File: config.mk
export PLATFORM = asap7
export DESIGN_NAME = win_parity_sched
export DESIGN_NICKNAME = d
export VERILOG_FILES = /design/src/rtl/win_parity_pkg.sv /design/src/rtl/rr_arbiter.sv /design/src/rtl/win_parity_sched.sv
export SDC_FILE = /design/constraint.sdc
export NUM_CORES = 1
export LEC_CHECK = 0
export BUFFER_PORTS_ARGS = -buffer_cell BUFx4_ASAP7_75t_R
export CAP_MARGIN = 20
export CELL_PAD_IN_SITES_DETAIL_PLACEMENT = 0
export CELL_PAD_IN_SITES_GLOBAL_PLACEMENT = 1
export CORE_MARGIN = 2.5
export CORE_UTILIZATION = 38
export CORNER = WC
export CTS_CLUSTER_SIZE = 24
export DETAILED_ROUTE_END_ITERATION = 8
export GPL_TIMING_DRIVEN = 0
export PLACE_DENSITY_LB_ADDON = 0.1
export SLEW_MARGIN = 20
export SYNTH_ARGS = -nofsm -noshare
export SYNTH_HDL_FRONTEND = slang
export SYNTH_SLANG_ARGS = --single-unit
File: constraint.sdc
# times in ps, capacitances in fF
create_clock -name clk -period 316 [get_ports clk]
set_input_delay 47.4 -clock clk [delete_from_list [all_inputs] [get_ports clk]]
set_output_delay 47.4 -clock clk [all_outputs]
set_load 3 [all_outputs]
File: src/rtl/win_parity_pkg.sv
// Shared types and default sizing for the windowed-parity scheduler.
// Holds the FSM state encoding and the default lane count / window length.
package win_parity_pkg;

  localparam int DEF_LANES = 4;
  localparam int DEF_WIN   = 3;

  typedef enum logic [1:0] {
    IDLE    = 2'd0,
    COLLECT = 2'd1,
    HOLD    = 2'd2
  } state_t;

endpackage

File: src/rtl/rr_arbiter.sv
// Combinational round-robin picker: scans lanes starting at rr and grants
// the first requester it meets, producing a one-hot (or all-zero) grant.
module rr_arbiter
  import win_parity_pkg::*;
#(
  parameter  int LANES = DEF_LANES,
  localparam int ID_W  = $clog2(LANES)
) (
  input  logic [LANES-1:0] req,
  input  logic [ID_W-1:0]  rr,
  output logic [LANES-1:0] grant
);

  logic            found;
  logic [ID_W-1:0] idx;

  always_comb begin
    grant = '0;
    found = 1'b0;
    idx   = '0;
    for (int i = 0; i < LANES; i++) begin
      idx = ID_W'((int'(rr) + i) % LANES);
      if (!found && req[idx]) begin
        grant[idx] = 1'b1;
        found      = 1'b1;
      end
    end
  end

endmodule

File: src/rtl/win_parity_sched.sv
// Round-robin scheduler that grants one serial lane, XORs WIN of its bits and
// holds the parity until consumed. Define WIN_PARITY_SCHED_ABORT_EN to abandon
// a window when the winner withdraws its request during collection.
module win_parity_sched
  import win_parity_pkg::*;
#(
  parameter  int LANES = DEF_LANES,
  parameter  int WIN   = DEF_WIN,
  localparam int ID_W  = $clog2(LANES)
) (
  input  logic             clk,
  input  logic             rst,
  input  logic [LANES-1:0] req,
  input  logic [LANES-1:0] dat,
  output logic [LANES-1:0] gnt,
  output logic             busy,
  output logic             res_valid,
  output logic             res_par,
  output logic [ID_W-1:0]  res_lane,
  input  logic             res_ready
);

  localparam int CNT_W = $clog2(WIN + 1);

  state_t           state, state_nxt;
  logic [LANES-1:0] gnt_nxt;
  logic [ID_W-1:0]  lane_nxt;
  logic             par_nxt;
  logic             valid_nxt;
  logic [CNT_W-1:0] cnt, cnt_nxt;
  logic [ID_W-1:0]  rr, rr_nxt;
  logic [LANES-1:0] arb_grant;
  logic [ID_W-1:0]  arb_idx;
  logic             abort;

  rr_arbiter #(.LANES(LANES)) u_arb (
    .req   (req),
    .rr    (rr),
    .grant (arb_grant)
  );

  always_comb begin
    arb_idx = '0;
    for (int j = 0; j < LANES; j++) begin
      if (arb_grant[j]) arb_idx = ID_W'(j);
    end
  end

`ifdef WIN_PARITY_SCHED_ABORT_EN
  assign abort = (state == COLLECT) && !req[res_lane];
`else
  assign abort = 1'b0;
`endif

  assign busy = (state != IDLE);

  // res_par doubles as the running accumulator and res_lane as the winner index,
  // so the result is already in place when HOLD is entered.
  always_comb begin
    state_nxt = state;
    gnt_nxt   = gnt;
    lane_nxt  = res_lane;
    par_nxt   = res_par;
    valid_nxt = res_valid;
    cnt_nxt   = cnt;
    rr_nxt    = rr;
    case (state)
      IDLE: begin
        gnt_nxt = '0;
        if (|req) begin
          gnt_nxt   = arb_grant;
          lane_nxt  = arb_idx;
          par_nxt   = 1'b0;
          cnt_nxt   = '0;
          state_nxt = COLLECT;
        end
      end
      COLLECT: begin
        if (abort) begin
          gnt_nxt   = '0;
          par_nxt   = 1'b0;
          cnt_nxt   = '0;
          state_nxt = IDLE;
        end else begin
          par_nxt = res_par ^ dat[res_lane];
          cnt_nxt = cnt + CNT_W'(1);
          if (cnt == CNT_W'(WIN - 1)) begin
            gnt_nxt   = '0;
            valid_nxt = 1'b1;
            state_nxt = HOLD;
          end
        end
      end
      HOLD: begin
        gnt_nxt = '0;
        if (res_ready) begin
          valid_nxt = 1'b0;
          rr_nxt    = (res_lane == ID_W'(LANES - 1)) ? '0 : res_lane + ID_W'(1);
          state_nxt = IDLE;
        end
      end
      default: begin
        gnt_nxt   = '0;
        valid_nxt = 1'b0;
        state_nxt = IDLE;
      end
    endcase
  end

  always_ff @(posedge clk or posedge rst) begin
    if (rst) begin
      state     <= IDLE;
      gnt       <= '0;
      res_lane  <= '0;
      res_par   <= 1'b0;
      res_valid <= 1'b0;
      cnt       <= '0;
      rr        <= '0;
    end else begin
      state     <= state_nxt;
      gnt       <= gnt_nxt;
      res_lane  <= lane_nxt;
      res_par   <= par_nxt;
      res_valid <= valid_nxt;
      cnt       <= cnt_nxt;
      rr        <= rr_nxt;
    end
  end

  a_gnt_onehot: assert property (@(posedge clk) disable iff (rst) $onehot0(gnt));
  a_gnt_collect_only: assert property (@(posedge clk) disable iff (rst)
    (state != COLLECT) |-> (gnt == '0));
  a_valid_in_hold: assert property (@(posedge clk) disable iff (rst)
    res_valid == (state == HOLD));
  a_hold_stable: assert property (@(posedge clk) disable iff (rst)
    (state == HOLD && !res_ready) |=> (res_valid && $stable(res_par) && $stable(res_lane)));

endmodule

# Word level (Yosys, flattened, before mapping)
# Index checks and enable logic that the tools add are counted.
[totals]
out_inout_bits = 9
regBits = 14
wordCells = 95
rom_bits = 0
in_bits = 11
mem_count = 0
ramBits = 0
latchBits = 0
[op_classes]
shifts = 0
eq_ne = 7
n_lt_le_gt_ge = 9
mul = 0
n_addsub = 5
reduce_logical = 19
n_bitwise = 5
n_div = 0
mux = 43
[ops]
columns = ["cell", "count"]
rows = [
  ["4-bit 2-to-1 mux", 6],
  ["1-bit 2-to-1 mux", 16],
  ["2-bit by 3-bit < comparator with 1-bit output (second input constant)", 5],
  ["2-bit 2-to-1 mux", 7],
  ["4-bit OR", 3],
  ["1-bit binary-select mux with 2-bit select", 5],
  ["1-bit demux with 2-bit select", 4],
  ["2-bit by 1-bit greater-or-equal comparator with 1-bit output (second input constant)", 4],
  ["4-bit case mux with 2 select lines", 1],
  ["1-bit logical AND", 7],
  ["2-bit by 1-bit adder with 2-bit output (second input constant)", 3],
  ["2-bit == test (second input constant)", 3],
  ["2-bit != test (second input constant)", 3],
  ["2-bit case mux with 3 select lines", 1],
  ["2-bit AND reduction", 3],
  ["3-bit AND reduction", 2],
  ["2-bit adder (second input constant)", 2],
  ["2-bit case mux with 2 select lines", 1],
  ["2-bit nonzero test", 2],
  ["4-bit OR reduction", 1],
  ["1-bit logical NOT", 3],
  ["1-bit case mux with 3 select lines", 1],
  ["2-bit by 1-bit == test with 1-bit output (second input constant)", 1],
  ["2-bit logical NOT", 1],
  ["3 further kinds", 3],
]

# Logic depth before layout (Yosys ltp)
[logic_depth]
ltp_word = 15
mapped_depth = 5
ltp_nobuf = 4

# Modules after synthesis
# A second synthesis with hierarchy kept.
[unflattened]
hier_cells = 101
area_unflattened_um2 = 13.035
[by_module_without_submodules]
columns = ["module", "area_per_inst_um2", "instances", "seq_area_each_um2", "cells_per_inst"]
rows = [
  ["win_parity_sched", 10.702, 1, 5.307, 77],
  ["rr_arbiter", 2.333, 1, 0.000, 24],
]

# Worst setup path after synthesis
# OpenSTA, ideal clock, no wires.
[synth_timing]
path_type = "reg2reg"
startpoint = "register rr[1]"
endpoint = "register gnt[2]"
arrival_ps = 305.3
path_buffers = 1
setup_time_ps = 10.9
setup_slack_ps = -0.2
required_time_ps = 305.1
path_stages_with_launch = 6
synth_period_minus_slack_ps = 316.2
cell_sequence = "DFFASRHQNx1 INVx4 AO21x1 OA211x2 AO32x1 BUFx3"
[synth_via]
elab_chain_cells = 14
elab_cells_between_ends = 49
classes_between = "add/sub: 3; order compare: 8; mux: 25; bitwise: 3; reduce/logical: 10"
[synth_lines]
columns = ["item", "line_no", "text"]
rows = [
  ["from (decl)", "win_parity_sched.sv:31", "logic [ID_W-1:0] rr, rr_nxt;"],
  ["from (signal assigned)", "win_parity_sched.sv:126", "rr <= rr_nxt;"],
  ["parallel branches: the longest is 11 deep, another holds 2-bit by 3-bit < comparator with 1-bit output", "-", ""],
  ["4-bit 2-to-1 mux (*)", "rr_arbiter.sv:23", "if (!found && req[idx]) begin"],
  ["4-bit 2-to-1 mux (*)", "win_parity_sched.sv:70", "if (|req) begin"],
  ["4-bit case mux with 2 select lines (*)", "win_parity_sched.sv:67", "case (state)"],
  ["to (signal assigned)", "win_parity_sched.sv:121", "gnt <= gnt_nxt;"],
  ["to (decl)", "win_parity_sched.sv:15", "output logic [LANES-1:0] gnt,"],
]
# Mark *: on every way between the ends. The select of a mux whose other input is x is not followed.
# A chain may end at the register's enable or synchronous reset.

# Final worst setup path
[layout_timing]
startpoint = "register rr[1]"
endpoint = "register res_lane[1]"
[layout_via]
elab_chain_cells = 14
elab_cells_between_ends = 49
classes_between = "add/sub: 3; order compare: 8; mux: 25; bitwise: 3; reduce/logical: 10"
[layout_lines]
columns = ["item", "line_no", "text"]
rows = [
  ["parallel branches: the longest is 11 deep, another holds 2-bit by 3-bit < comparator with 1-bit output", "-", ""],
  ["4-bit 2-to-1 mux (*)", "rr_arbiter.sv:23", ""],
  ["2-bit 2-to-1 mux", "win_parity_sched.sv:45", "if (arb_grant[j]) arb_idx = ID_W'(j);"],
  ["2-bit 2-to-1 mux (*)", "win_parity_sched.sv:45", ""],
  ["to (signal assigned)", "win_parity_sched.sv:122", "res_lane <= lane_nxt;"],
  ["to (decl)", "win_parity_sched.sv:19", "output logic [ID_W-1:0] res_lane,"],
]
# Marked as above.

==> results.sh <==
export IMPL_status="finished, final reports clean"
export IMPL_diodes=0
export IMPL_start_kind="register"
export IMPL_ios=20
export IMPL_pre_cts_slack_ps=-19.2
export IMPL_cts_buffer_depth=2
export IMPL_synthArstFlopShare=1.00
export IMPL_setup_viol=0
export IMPL_use_m3=0.0553
export IMPL_fin_skew_ps=5.60
export IMPL_synth_seq_cells=14
export IMPL_irDropWorstVdd_mv=8.18
export IMPL_initial_utilization=0.409
export IMPL_ys_seq_area_frac=0.420
export IMPL_required_ps=355
export IMPL_portBuffers=19
export IMPL_worst_pin_slew_ps=191
export IMPL_syn_to_final_growth_pct=40.9
export IMPL_grt_m2_usage=0.0685
export IMPL_endpoint="res_lane[1]"
export IMPL_finalHoldViolCount=0
export IMPL_die_area_um2=116
export IMPL_holdCritPathClass="in -> reg"
export IMPL_grt_pass1_vias=952
export IMPL_yosysWarningCount=1
export IMPL_vias=966
export IMPL_power_density_nw_per_um2=17800
export IMPL_design_core_area_um2=30.9
export IMPL_synth_cell_type_count=28
export IMPL_synth_most_common_cell="INVx1"
export IMPL_slew_headroom=0.404
export IMPL_worst_slack_ps=5.44
export IMPL_place_gp_congestion=0.461
export IMPL_yosys_top_cells_area="DFFASRHQNx1 (42%), AO21x1 (5.5%), INVx1 (5.5%), NAND2x1 (4.8%), AO32x1 (4.6%)"
export IMPL_timing_rr_end="res_lane[1]"
export IMPL_dieWidth_um=10.8
export IMPL_rsz0062_at_grt="yes"
export IMPL_reg2regPathDepth=5
export IMPL_grt_pass1_wl_um=452
export IMPL_busiest_layer="M2"
export IMPL_slew_violations=0
export IMPL_power_leakage_uw=0.181
export IMPL_grt_max_degree=15
export IMPL_m4_usage=0.0203
export IMPL_synth_cells=96
export IMPL_firstDrtPassIters=2
export IMPL_die_h_um=10.8
export IMPL_ys_flop_type="DFFASRHQNx1"
export IMPL_avgViaCountPerCell=5.37
export IMPL_cts_sinks=14
export IMPL_clkTransAtPathRegs_ps=42
export IMPL_synth_top_area_frac=0.420
export IMPL_root_buffer="BUFx2"
export IMPL_drive_gt1_frac=0.464
export IMPL_period_share=0.983
export IMPL_end_kind="register"
export IMPL_cp_arrival_ps=350
export IMPL_fmax_mhz=3220
export IMPL_dpl_hpwl_um=223
export IMPL_startpoint="rr[1]"
export IMPL_min_path_cells=3
export IMPL_placementRows=20
export IMPL_min_period_ps=311
export IMPL_postSynthAreaPerCell_um2=0.132
export IMPL_crit_type="reg -> reg"
export IMPL_r2r_start="rr[1]"
export IMPL_insertion_delay_ps=63
export IMPL_wl_um=288
export IMPL_r2r_setup_slack_ps=5
export IMPL_detail_route_wl_per_cell_um=1.60
export IMPL_grt_overflow=0
export IMPL_maxCapViolCount=0
export IMPL_cts_max_level=1
export IMPL_nets=152
export IMPL_cts_tree="built"
export IMPL_p_sw_uw=122
export IMPL_internal_power_uw=194
export IMPL_combPwrFrac=0.641
export IMPL_drc_errors=0
export IMPL_p_clk_frac=0.093
export IMPL_track_usage=0.0313
export IMPL_synthTopCellsByCount="INVx1 (16), DFFASRHQNx1 (14), AO21x1 (8), NAND2x1 (7), BUFx2 (6)"
export IMPL_netlist_area_um2=12.6
export IMPL_synth_top_area_cell="DFFASRHQNx1"
export IMPL_cts_buffers_inserted=3
export IMPL_switching_share=0.386
export IMPL_postLayoutCoreUtil=0.576
export IMPL_drt_iter0_drc=13
export IMPL_pwr_share_seq=0.266
export IMPL_path_max_fanout=7
export IMPL_ant_nets=0
## worst min path at each step
| stage | startpoint | slack [ps] | to |
|---|---|---|---|
| after floorplan | res_ready | 60 | state[1] |
| after global placement | res_ready | 97 | state[1] |
| after global routing | res_ready | 19 | state[1] |
| after CTS | res_ready | 20 | state[1] |
| final | res_ready | 21 | state[1] |
| after detailed placement | res_ready | 97 | state[1] |
## power by group through the flow
stage | Sequential (µW) | Combinational (µW) | Clock [µW]
after floorplan | 85.7 | 134 | 0
after global placement | 87.5 | 171 | 0
after detailed placement | 88.0 | 173 | 0
after CTS | 83.5 | 205 | 29.9
after global routing | 86.1 | 213 | 31.0
final | 84.2 | 203 | 29.4
## cell type report
| cell class | count | area (µm²) |
|---|---|---|
| Inverter | 20 | 1.08 |
| Clock buffer | 4 | 0.394 |
| Multi-Input combinational cell | 53 | 5.90 |
| Tie cell | 14 | 0.612 |
| Sequential cell | 14 | 5.31 |
| Timing Repair Buffer | 32 | 3.12 |
| Fill cell | 178 | 13.1 |
| Buffer | 3 | 0.233 |
| Tap cell | 40 | 1.17 |
## sequential cells by signal (all words and copies together), names as in the netlist
signal / cells
gnt: 4
res_valid: 1
rr: 2
res_lane: 2
state: 2
cnt: 2
res_par: 1
## worst max-delay path, cell delays in order (launching register included)
cell         delay [ps]
DFFASRHQNx1          99
BUFx6f               40
AO21x1               34
AOI221x1             41
OR2x2                43
OA21x2               30
## logic make-up (layout without fill, tap and decap cells)
logic type | count (synthesis) | in the layout | synth area share
other | 1 | 14 | 0.00346
AOI/OAI and AO/OA | 31 | 31 | 0.276
and+or+nand+nor | 21 | 21 | 0.159
buffers and inverters | 28 | 59 | 0.129
DFF | 14 | 14 | 0.420
xor gates and xnor gates | 1 | 1 | 0.0127
## cells in the final DEF, fill, tap and decap left out, drive strengths merged, types with 3 or more instances in the layout
master,n
AO32,5
NAND2,8
AO21,9
BUF,39
AOI21,3
INV,20
OA21,5
AND3,4
TIEHI,14
DFFASRHQN,14
OAI21,4
OA211,3
## through the flow
stage                     area [µm²]  hold WS, ps  total power, µW  std cells  setup TNS, ps
after floorplan                 13.2         60.4              220        109              0
after global placement          16.3         96.6              259        168          -42.2
after detailed placement        16.3         97.3              261        168          -57.5
after CTS                       17.8         20.4              318        179          -2.58
after global routing            17.8         18.7              330        180          -2.01
final                           17.8         20.9              316        180              0
## layer usage
metal,vias to the layer above,wire (µm)
M1,390,-
M2,521,114
M3,44,127
M4,11,32
M5,0,13
M6,0,0
M7,-,0
## what timing repair did
| action | in CTS | in global routing |
|---|---|---|
| pin swaps | 5 | 6 |
| gates resized for setup | 16 | 4 |
| setup buffers | 8 | 5 |
| hold buffers | 0 | 0 |
| setup endpoints to repair | 9 | 9 |
Note: power is estimated with default switching activity, not from simulation.
